$ cat config.mk
export PLATFORM = ihp-sg13g2
export DESIGN_NAME = rca_serial_add
export DESIGN_NICKNAME = d
export VERILOG_FILES = /design/src/rtl/alu_pkg.sv /design/src/rtl/fa_inc_cell.sv /design/src/rtl/rca_serial_add.sv
export SDC_FILE = /design/constraint.sdc
export NUM_CORES = 1
export LEC_CHECK = 0
export BUFFER_PORTS_ARGS = -buffer_cell sg13g2_buf_1
export CORE_UTILIZATION = 43
export DETAILED_ROUTE_END_ITERATION = 10
export PLACE_DENSITY_LB_ADDON = 0.2
export SYNTH_ARGS = -nofsm -noshare
export SYNTH_HDL_FRONTEND = slang
export SYNTH_SLANG_ARGS = --single-unit
export TNS_END_PERCENT = 30
$ cat constraint.sdc
create_clock -name clk -period 1.1 [get_ports clk]
set_input_delay 0.165 -clock clk [delete_from_list [all_inputs] [get_ports clk]]
set_output_delay 0.165 -clock clk [all_outputs]
set_load 0.02 [all_outputs]
$ cat src/rtl/alu_pkg.sv
// Shared ALU definitions: default datapath width and sequencer state encoding.
// Used by the serial adder, the combinational subtractor and the ALU sequencer.
package alu_pkg;

    localparam int unsigned ALU_WIDTH = 16;

    typedef enum logic [1:0] {
        IDLE = 2'd0,
        RUN  = 2'd1,
        DONE = 2'd2
    } alu_state_e;

endpackage

$ cat src/rtl/fa_inc_cell.sv
// Single-bit carry full adder; carry-polarity mirror of the borrow full-subtractor cell.
module fa_inc_cell (
    input  logic x,
    input  logic y,
    input  logic cin,
    output logic z,
    output logic cout
);

    assign z    = x ^ y ^ cin;
    assign cout = (x & y) | (x & cin) | (y & cin);

endmodule

$ cat src/rtl/rca_serial_add.sv
// Bit-serial adder: one full-adder cell and a carry flop iterated LSB-first over WIDTH cycles,
// with a start/busy/done handshake; sum, cout and ovf are registered and update only on completion.
module rca_serial_add
    import alu_pkg::*;
#(
    parameter int unsigned WIDTH = ALU_WIDTH,
    parameter int unsigned CNT_W = 5
) (
    input  logic             clk,
    input  logic             rst,
    input  logic             start,
    input  logic [WIDTH-1:0] a,
    input  logic [WIDTH-1:0] b,
    input  logic             cin,
    output logic             busy,
    output logic             done,
    output logic [WIDTH-1:0] sum,
    output logic             cout,
    output logic             ovf
);

    alu_state_e       state_q, state_d;
    logic [WIDTH-1:0] a_sh_q, a_sh_d;
    logic [WIDTH-1:0] b_sh_q, b_sh_d;
    logic [WIDTH-1:0] res_sh_q, res_sh_d;
    logic [CNT_W-1:0] cnt_q, cnt_d;
    logic             carry_q, carry_d;
    logic             msb_carry_q, msb_carry_d;
    logic             busy_q, busy_d;
    logic             done_q, done_d;
    logic [WIDTH-1:0] sum_q, sum_d;
    logic             cout_q, cout_d;
    logic             ovf_q, ovf_d;

    logic cell_z;
    logic cell_cout;

    fa_inc_cell u_cell (
        .x    (a_sh_q[0]),
        .y    (b_sh_q[0]),
        .cin  (carry_q),
        .z    (cell_z),
        .cout (cell_cout)
    );

    always_comb begin
        state_d     = state_q;
        a_sh_d      = a_sh_q;
        b_sh_d      = b_sh_q;
        res_sh_d    = res_sh_q;
        cnt_d       = cnt_q;
        carry_d     = carry_q;
        msb_carry_d = msb_carry_q;
        busy_d      = busy_q;
        done_d      = 1'b0;
        sum_d       = sum_q;
        cout_d      = cout_q;
        ovf_d       = ovf_q;

        case (state_q)
            IDLE, DONE: begin
                if (start) begin
                    a_sh_d  = a;
                    b_sh_d  = b;
                    carry_d = cin;
                    cnt_d   = '0;
                    state_d = RUN;
                    busy_d  = 1'b1;
                end else begin
                    state_d = IDLE;
                    busy_d  = 1'b0;
                end
            end
            RUN: begin
                // Result fills from the MSB side so bit 0 lands at the LSB after WIDTH shifts.
                a_sh_d   = a_sh_q >> 1;
                b_sh_d   = b_sh_q >> 1;
                res_sh_d = {cell_z, res_sh_q[WIDTH-1:1]};
                carry_d  = cell_cout;
                cnt_d    = cnt_q + 1'b1;
                if (cnt_q == CNT_W'(WIDTH - 2)) begin
                    msb_carry_d = cell_cout;
                end
                if (cnt_q == CNT_W'(WIDTH - 1)) begin
                    state_d = DONE;
                    busy_d  = 1'b0;
                    done_d  = 1'b1;
                    sum_d   = res_sh_d;
                    cout_d  = cell_cout;
                    ovf_d   = msb_carry_q ^ cell_cout;
                end
            end
            default: begin
                state_d = IDLE;
                busy_d  = 1'b0;
            end
        endcase
    end

    always_ff @(posedge clk) begin
        if (rst) begin
            state_q     <= IDLE;
            a_sh_q      <= '0;
            b_sh_q      <= '0;
            res_sh_q    <= '0;
            cnt_q       <= '0;
            carry_q     <= 1'b0;
            msb_carry_q <= 1'b0;
            busy_q      <= 1'b0;
            done_q      <= 1'b0;
            sum_q       <= '0;
            cout_q      <= 1'b0;
            ovf_q       <= 1'b0;
        end else begin
            state_q     <= state_d;
            a_sh_q      <= a_sh_d;
            b_sh_q      <= b_sh_d;
            res_sh_q    <= res_sh_d;
            cnt_q       <= cnt_d;
            carry_q     <= carry_d;
            msb_carry_q <= msb_carry_d;
            busy_q      <= busy_d;
            done_q      <= done_d;
            sum_q       <= sum_d;
            cout_q      <= cout_d;
            ovf_q       <= ovf_d;
        end
    end

    assign busy = busy_q;
    assign done = done_q;
    assign sum  = sum_q;
    assign cout = cout_q;
    assign ovf  = ovf_q;

endmodule

==> summary.txt, run 1 <==
Floorplan
  • Core area: 0.0147 mm²
  • I/O pin count: 56
  • Die ar.: 0.0248 mm²
  • Die Y: 158 µm
  • Row cnt: 32
  • Tap cells: 0
  • Initial Utilization: 43.8%
  • Die width: 158 µm

Timing
  • Slew Limit Fails: 0
  • Setup violations, final: 0
  • Worst slew pin tran: 0.210 ns
  • Tmin final: 1.01 ns
  • Hold Violations, Final: 0
  • Setup_tns: 0 ns
  • Period utilization: 91.5%
  • Max-fanout violation count: 1
  • Fmax: 994 MHz
  • Final clock skew: 0.00545 ns
  • RSZ-0062 raised after global routing: yes
  • Worst setup margin: 0.0935 ns
  • Worst slew margin: 91.6%

Worst hold path
  • Hold-critical path depth: 3
  • Hold Crit Class: input pin to register

Clocking
  • Clk Tree Root Cell: buf_4
  • H-tree depth: 4
  • Clk Latency, worst-skew pair: 0.33 ns
  • Reg clk slew, reported paths: 0.03 ns
  • CTS tree: done
  • CTS buffer count: 17
  • CTS max path bufs: 2
  • Post-CTS Hold Buffers: 0
  • Setup bufs post-CTS: 0
  • Clk sinks: 75

Detailed routing
  • Avg WL per Cell: 19.6 µm
  • Antenna viol nets, final: 0
  • Remaining DRCs: 0
  • 1st-iter DRT viols: 125
  • Detailed Routing Iterations Pass 1: 4
  • DRT Wirelength: 10.6 mm
  • Routed vias: 2720
  • Via/cell ratio: 5.02

Global route
  • GR Overflow Total: 0
  • Initial antenna violation count: 0
  • Global-route wire length before repair: 17.3 mm
  • Total GRT Usage: 6.19%
  • Number of global-route vias before repair: 2839
  • Largest net degree at the start of global routing: 17

Critical path
  • Worst EP required: 1.31 ns
  • WP data arrival: 1.22 ns
  • Crit end category: register
  • Worst-path maximum fanout: 8
  • Worst R2R Path Depth: 7
  • Critical path class: register to register
  • Startpoint types: register

Placement
  • Post-Place Setup Slack: 0.0241 ns
  • Post-DP HPWL: 8.29 mm
  • Placer congestion estimate: 0.483
  • Port Buffer Count: 55
  • Placed cells: 520
  • Dpl cell area: 0.00764 mm²

Power
  • Pwr per Cell Area: 764 mW/mm²
  • Logic pwr share: 7.6%
  • Pleak: 0.447 µW
  • Clk pwr share: 29.5%
  • Maximum vdd drop: 9.67 mV
  • Part of the power in registers: 62.8%
  • Net Sw Power: 1010 µW
  • Switching part of the total: 16.3%
  • Int Pwr: 5180 µW

Yosys
  • Synth unique cells: 28
  • Mapped Area: 0.00646 mm²
  • Predominant post-synthesis flop cell: dfrbpq_1
  • Share of the synthesized area in the top cell type: 56.9%
  • Synth warn: 1
  • Synth Instances: 367
  • Synth Register Bits: 75
  • Dominant cells by area after synthesis: dfrbpq_1 57%, mux2_1 8.4%, nor2_1 7.8%
  • Leading area contributor after synthesis: dfrbpq_1
  • Synthesized area per cell: 17.6 µm²
  • Register area share after synthesis: 56.9%

Finish
  • Layout area overhead: 25.3%
  • Nets@finish: 575
  • # diodes: 0
  • Finished layout cell area: 0.00810 mm²
  • Fin util: 54.9%
  • Most common cell after layout, fill and taps aside: buf_1
  • Highest-count cells in the layout ignoring fill and taps: 80 x buf_1, 75 x dfrbpq_1, 75 x tiehi
  • Share of cells above drive strength 1: 11.6%
  • Final std cells w/o fill: 542

Flow run
  • Number of max-cap violations: 0

Status
  • Status: finished, violations left
  • Failing checks: fanout limit
## through the flow
step / hold WS [ns] / power (µW)
final: 0.0332 / 6180
after global routing: 0.0163 / 6430
after CTS: 0.0193 / 6230
after detailed placement: 0.285 / 4380
after global placement: 0.284 / 4370
after floorplan: 0.273 / 4230
## cell type report
type | instances | area (µm²)
Clock buffer | 17 | 392
Clock inverter | 5 | 27.2
Fill cell | 839 | 6650
Inverter | 2 | 10.9
Multi-Input combinational cell | 264 | 2560
Sequential cell | 75 | 3670
Tie cell | 75 | 544
Timing Repair Buffer | 104 | 885
## cell families (layout without fill, tap and decap cells)
family,count (synthesis),after routing,share of synthesized area [%]
flip-flops,75,75,56.9
multiplexers,30,30,8.42
XOR/XNOR,5,5,1.12
AO/OA/AOI/OAI,47,47,7.52
buffers and inverters,27,128,3.43
other,1,75,0.112
AND/OR/NAND/NOR,182,182,22.5
## synth_stat cells, types with 4 or more instances
cell / n
a21oi_1: 30
nand2_1: 60
a21oi_2: 9
mux2_1: 30
nor3_1: 31
buf_1: 17
nor2_1: 69
dfrbpq_1: 75
buf_2: 7
xnor2_1: 4
a22oi_1: 4
nand2_2: 9
## power groups by stage
stage	Combinational, µW	Sequential [µW]	Clock (µW)
finish	471	3890	1830
global route	530	3890	2010
CTS	462	3890	1880
floorplan	319	3910	0
detailed placement	459	3930	0
global placement	453	3920	0
## worst max-delay path, stage by stage, from the launching register on
cell and delay (ns):
dfrbpq_1 0.20, buf_1 0.08, nor2b_1 0.09, buf_8 0.11, buf_4 0.12, mux2_1 0.17, nor2_1 0.06, nor3_1 0.05
## metal layers
layer	wire [µm]	GRT usage (%)
Metal2	6160	16.3
Metal3	4380	9.27
Metal4	81	0
Metal5	0	0
## sequential cells by signal (all words and copies together), names as in the netlist, 5 cells and up
register / count
b_sh_q: 16
sum: 16
cnt_q: 5
res_sh_q: 15
a_sh_q: 16
## what timing repair did
action | CTS | global route
resized for setup | 1 | 9
endpoints found under the setup margin | 1 | 18
pin swaps | 0 | 1
## worst paths after layout
path	slack, ns	endpoint	startpoint
worst min-delay path	0.03	b_sh_q[15]	b[15]
worst max register to register	0.09	b_sh_q[6]	busy
worst min register to register	0.29	sum[3]	sum[3]
worst max-delay path	0.09	b_sh_q[6]	busy
Note: power is estimated with default switching activity, not from simulation.
==> run 2, diff against run 1 <==
- ABC_AREA: unset -> 1
- CORE_MARGIN: unset -> 25
==> summary.txt, run 2 <==
Power
  • Pleak: 0.416 µW
  • Pwr per Cell Area: 780 mW/mm²
  • Pwr Total: 6240 µW
  • Maximum vdd drop: 14.0 mV

Clocking
  • H-tree depth: 4
  • Reg clk slew, reported paths: 0.03 ns
  • CTS buffer count: 17
  • Clk Latency, worst-skew pair: 0.34 ns
  • CTS tree: done
  • Clk sinks: 75
  • CTS max path bufs: 2
  • Clk Tree Root Cell: buf_4

Finish
  • Nets@finish: 600
  • Layout area overhead: 25.8%
  • Share of cells above drive strength 1: 10.1%
  • Final std cells w/o fill: 567
  • Highest-count cells in the layout ignoring fill and taps: 89 x buf_1, 75 x dfrbpq_1, 75 x tiehi
  • # diodes: 0
  • Finished layout cell area: 0.00799 mm²
  • Fin util: 56.4%
  • FILL cells: 825
  • Most common cell after layout, fill and taps aside: buf_1

Yosys
  • Dominant cells by area after synthesis: dfrbpq_1 58%, nor3_1 9.0%, o21ai_1 6.6%
  • Leading area contributor after synthesis: dfrbpq_1
  • Mapped Area: 0.00635 mm²
  • Synth Instances: 390
  • Synth warn: 1
  • Top-count cell post-synth: dfrbpq_1
  • Predominant post-synthesis flop cell: dfrbpq_1
  • Synthesized area per cell: 16.3 µm²
  • Commonest cells post-synth: 75 x dfrbpq_1, 63 x nor3_1, 46 x nor2_1, 46 x o21ai_1, 41 x nand2_1
  • Synth unique cells: 20
  • Register area share after synthesis: 57.8%
  • Share of the synthesized area in the top cell type: 57.8%
  • Synth Register Bits: 75

Detailed routing
  • 1st-iter DRT viols: 126
  • DRT Wirelength: 11.2 mm
  • Antenna viol nets, final: 0
  • Routed vias: 2862
  • Detailed Routing Iterations Pass 1: 4
  • Via/cell ratio: 5.05
  • Remaining DRCs: 0
  • Avg WL per Cell: 19.7 µm

Timing
  • Hold Violations, Final: 0
  • Worst slew pin tran: 0.235 ns
  • Fin Hold WS: 0.0705 ns
  • Worst slew margin: 90.6%
  • Fmax: 1010 MHz
  • RSZ-0062 raised after global routing: yes
  • Period utilization: 90.2%
  • Slew Limit Fails: 0
  • Setup violations, final: 0
  • Final clock skew: 0.00759 ns
  • Tmin final: 0.992 ns
  • Max-fanout violation count: 1

Floorplan
  • Die width: 172 µm
  • I/O pin count: 56
  • Tap cells: 0
  • Row cnt: 31
  • Die Y: 172 µm
  • Initial Utilization: 44.8%
  • Die ar.: 0.0294 mm²
  • Core area: 0.0142 mm²

Global route
  • Total GRT Usage: 5.43%
  • Number of global-route vias before repair: 2991
  • GR Overflow Total: 0
  • Global-route wire length before repair: 17.9 mm
  • Largest net degree at the start of global routing: 17
  • Initial antenna violation count: 0

Critical path
  • Worst R2R Setup Slack: 0.11 ns
  • Crit end category: register
  • WP data arrival: 1.19 ns
  • Startpoint types: register
  • Critical R2R Launch: busy
  • Critical path class: register to register
  • Worst-path maximum fanout: 8
  • Worst R2R Path Depth: 6
  • Worst r2r dst: a_sh_q[5]
  • Worst EP required: 1.30 ns

Placement
  • Post-DP HPWL: 8.78 mm
  • Placed cells: 541
  • Dpl cell area: 0.00751 mm²
  • Port Buffer Count: 55
  • Placer congestion estimate: 0.502

Worst hold path
  • Hold-critical path depth: 3
  • Min-Delay Endpoint: b_sh_q[8]
  • Hold Crit Class: input pin to register
  • HP Start: b[8]

Status
  • Status: finished, violations left
  • Failing checks: fanout limit

Flow run
  • Number of max-cap violations: 0
==> run 2: cell count changes after synthesis, moves of 4 or more <==
cell,change
a21oi_1,-4
inv_1,+24
nor2_1,-23
mux2_1,-30
o21ai_1,+43
nor3_1,+32
nand2_1,-19
==> run 2: final cells by class <==
cell class              instances  area [µm²]  area share (%)
flip-flops and latches         75        3670            46.0
multi-input cells             261        2310            28.9
repair buffers                108         907            11.3
tie cells                      75         544            6.81
clock buffers                  17         392            4.90
inverters                      26         142            1.77
clock inverters                 5        27.2           0.340
==> run 2: where the power goes <==
group	internal [µW]	total (µW)	switching, µW
Combinational	172	441	269
Sequential	3900	3970	67.9
Clock	1110	1830	717
==> run 2: cells by family after synthesis <==
| logic type | synth area share, % |
|---|---|
| AOI/OAI and AO/OA | 13.1 |
| xor gates and xnor gates | 0.228 |
| buffers and inverters | 5.80 |
| DFF | 57.8 |
| other | 0.114 |
| and+or+nand+nor | 23.0 |
==> run 2: critical path, stage by stage (launching register included) <==
cell	delay, ns
dfrbpq_1	0.20
inv_1	0.05
nor2_1	0.10
buf_2	0.15
buf_1	0.18
nor3_1	0.07
nor3_1	0.11
==> run 2: worst max path at each step <==
| stage | from | to | slack, ns | cells past startpoint |
|---|---|---|---|---|
| global placement | cnt_q[1] | sum[10] | 0.11 | 5 |
| finish | busy | a_sh_q[5] | 0.11 | 6 |
| CTS | cnt_q[0] | sum[14] | 0.07 | 5 |
| detailed placement | cnt_q[1] | sum[12] | 0.08 | 5 |
| floorplan | busy | sum[10] | 0.14 | 7 |
| global route | cnt_q[0] | sum[11] | -0.01 | 5 |
==> run 2: layer usage <==
metal | routed length, µm | share of wire [%] | up-vias | global-route usage (%)
Metal5 | 0 | 0 | - | 0
Metal4 | 96 | 0.86 | 0 | 0
Metal1 | - | - | 1638 | -
Metal3 | 4860 | 43 | 23 | 8.59
Metal2 | 6240 | 56 | 1201 | 13.7
==> run 2: stage by stage <==
stage,worst slack (ns),TNS [ns]
2_1_floorplan,0.136,0
3_3_place_gp,0.110,0
3_5_place_dp,0.0751,0
4_1_cts,0.0717,0
5_1_grt,-0.0128,-0.0330
6_report,0.108,0
==> run 2: what timing repair did <==
action / 4_1_cts / 5_1_grt
resized for setup: 0 / 6
setup buffers: 0 / 2
endpoints found under the hold margin: 0 / 2
endpoints found under the setup margin: 0 / 17
hold buffers: 0 / 2
==> run 3, diff against run 2 <==
- SYNTH_HIERARCHICAL: unset -> 1
==> summary.txt, run 3 <==
Status
  • Status: finished, violations left
  • Failing checks: fanout limit

Yosys
  • Commonest cells post-synth: 75 x dfrbpq_1, 64 x nor3_1, 48 x o21ai_1, 43 x nor2_1, 42 x nand2_1
  • Synth warn: 4
  • Synth Register Bits: 75
  • Mapped Area: 0.00625 mm²
  • Share of the synthesized area in the top cell type: 58.8%
  • Dominant cells by area after synthesis: dfrbpq_1 59%, nor3_1 9.3%, o21ai_1 7.0%
  • Top-count cell post-synth: dfrbpq_1
  • Register area share after synthesis: 58.8%
  • Synthesized area per cell: 16.3 µm²
  • Synth Instances: 384
  • Predominant post-synthesis flop cell: dfrbpq_1
  • Synth unique cells: 20
  • Leading area contributor after synthesis: dfrbpq_1

Floorplan
  • Die ar.: 0.0291 mm²
  • Core area: 0.0141 mm²
  • Die Y: 171 µm
  • Tap cells: 0
  • Initial Utilization: 44.5%
  • I/O pin count: 56
  • Row cnt: 31
  • Die width: 171 µm

Finish
  • # diodes: 0
  • Highest-count cells in the layout ignoring fill and taps: 81 x buf_1, 75 x dfrbpq_1, 75 x tiehi
  • Nets@finish: 595
  • Finished layout cell area: 0.00796 mm²
  • Layout area overhead: 27.4%
  • Share of cells above drive strength 1: 10.7%
  • FILL cells: 783
  • Final std cells w/o fill: 562
  • Most common cell after layout, fill and taps aside: buf_1

Clocking
  • Clk Tree Root Cell: buf_4
  • H-tree depth: 4
  • Clk Latency, worst-skew pair: 0.33 ns
  • CTS tree: done
  • CTS buffer count: 17
  • Clk sinks: 75
  • Reg clk slew, reported paths: 0.03 ns
  • CTS max path bufs: 2
  • Post-CTS Hold Buffers: 0

Worst hold path
  • Hold-critical path depth: 3
  • Hold Crit Class: input pin to register
  • HP Start: b[15]
  • Min-Delay Endpoint: b_sh_q[15]

Global route
  • Initial antenna violation count: 0
  • GR Overflow Total: 0
  • Total GRT Usage: 5.70%
  • Global-route wire length before repair: 18.7 mm
  • Number of global-route vias before repair: 2995
  • Largest net degree at the start of global routing: 17

Placement
  • Placer congestion estimate: 0.500
  • Dpl cell area: 0.00747 mm²
  • Post-DP HPWL: 9.18 mm
  • Placed cells: 538
  • Port Buffer Count: 55

Power
  • Switching part of the total: 17.3%
  • Int Pwr: 5210 µW
  • Pleak: 0.419 µW
  • Part of the power in registers: 63.0%
  • Net Sw Power: 1090 µW
  • Logic pwr share: 7.7%
  • Maximum vdd drop: 11.5 mV
  • Pwr per Cell Area: 792 mW/mm²
  • Pwr Total: 6310 µW
  • Clk pwr share: 29.2%

Detailed routing
  • WL Metal2: 6.32 mm
  • Via/cell ratio: 5.18
  • Routed vias: 2913
  • Avg WL per Cell: 20.7 µm
  • Antenna viol nets, final: 0
  • Remaining DRCs: 0
  • Detailed Routing Iterations Pass 1: 4
  • 1st-iter DRT viols: 120
  • Metal3 WL: 5.14 mm
  • Routed length on Metal4: 187 µm
  • DRT Wirelength: 11.7 mm

Critical path
  • Critical path class: register to register
  • Critical R2R Launch: busy
  • Buf/Inv on CP: 3
  • Worst R2R Setup Slack: 0.07 ns
  • CP cell instances: inv_1 -> nor2_2 -> buf_2 -> buf_2 -> nor3_1 -> nor3_1
  • WP data arrival: 1.22 ns
  • Worst R2R Path Depth: 6
  • Crit end category: register
  • Startpoint types: register
  • Worst EP required: 1.29 ns
  • Worst-path maximum fanout: 8
  • Max incr delay on CP: 0.19 ns
  • Crit path max-delay family: buffers and inverters
  • Crit-path slowest cell: dfrbpq_1
  • Worst r2r dst: b_sh_q[3]

Timing
  • Hold Violations, Final: 0
  • Tmin final: 1.03 ns
  • Period utilization: 93.7%
  • Worst slew margin: 92.4%
  • Fin Hold WS: 0.0422 ns
  • Max-fanout violation count: 1
  • Worst slew pin tran: 0.191 ns
  • Fmax: 971 MHz
  • RSZ-0062 raised after global routing: yes
  • Final clock skew: 0.00314 ns
  • Slew Limit Fails: 0
  • Setup violations, final: 0

Flow run
  • Number of max-cap violations: 0
## run 3: changes by cell type after synthesis, moves of 3 or more
cell	previous run	this run
nand3_1	5	20
a21oi_2	10	0
a21oi_1	26	21
nand2b_1	5	0
buf_2	8	4
buf_1	18	21
nor2_1	46	43
## run 3: area by class of cell
cell class	count	area, µm²	area share, %
Clock buffer	17	392	4.92
Multi-Input combinational cell	257	2230	28.0
Inverter	25	140	1.75
Sequential cell	75	3670	46.1
Clock inverter	5	27.2	0.342
Tie cell	75	544	6.84
Timing Repair Buffer	108	956	12.0
## run 3: logic make-up (layout without fill, tap and decap cells)
group	count (synthesis)	in the layout	share of synthesized area, %
flip-flops	75	75	58.8
other	1	75	0.116
AND/OR/NAND/NOR	184	184	24.7
buffers and inverters	51	155	5.57
AO/OA/AOI/OAI	71	71	10.4
XOR/XNOR	2	2	0.464
## run 3: per-stage QoR
stage          utilization [%]  worst slack (ns)  TNS [ns]
2_1_floorplan                -            0.0691         0
3_3_place_gp              53.1            0.0440         0
3_5_place_dp              53.1          0.000171         0
4_1_cts                   56.1          -0.00383  -0.00383
5_1_grt                   56.6           -0.0186    -0.127
6_report                  56.6            0.0698         0
## run 3: power by group through the flow
stage               Combinational, µW  Sequential, µW  Clock (µW)
floorplan                         295            3990           0
global placement                  446            4010           0
detailed placement                458            4010           0
CTS                               462            3970        1890
global route                      553            3990        2000
finish                            488            3970        1840
## run 3: worst max path at each step
stage | to | start | slack (ns) | cells after the start
floorplan | sum[14] | cnt_q[1] | 0.07 | 7
global placement | a_sh_q[7] | busy | 0.04 | 6
detailed placement | b_sh_q[3] | busy | 0.0002 | 6
CTS | a_sh_q[4] | busy | -0.004 | 8
global route | a_sh_q[4] | busy | -0.02 | 6
finish | b_sh_q[3] | busy | 0.07 | 6
## run 3: repair_timing
action | in CTS | in global routing
pin swaps | 0 | 1
hold endpoints to repair | 0 | 0
setup buffers | 0 | 2
gates resized for setup | 2 | 16
setup endpoints to repair | 3 | 49
## run 3: worst reg2reg max path, delay by kind of cell, from the launching register on
kind / cells / stage delay, ns
buffers and inverters: 3 / 0.37
and+or+nand+nor: 3 / 0.33
DFF: 1 / 0.19
## run 3: metal layers
metal	GRT usage (%)	part of all wire (%)
Metal2	14.2	54
Metal3	9.13	44
Metal4	0.0312	1.6
Metal5	0	0.069
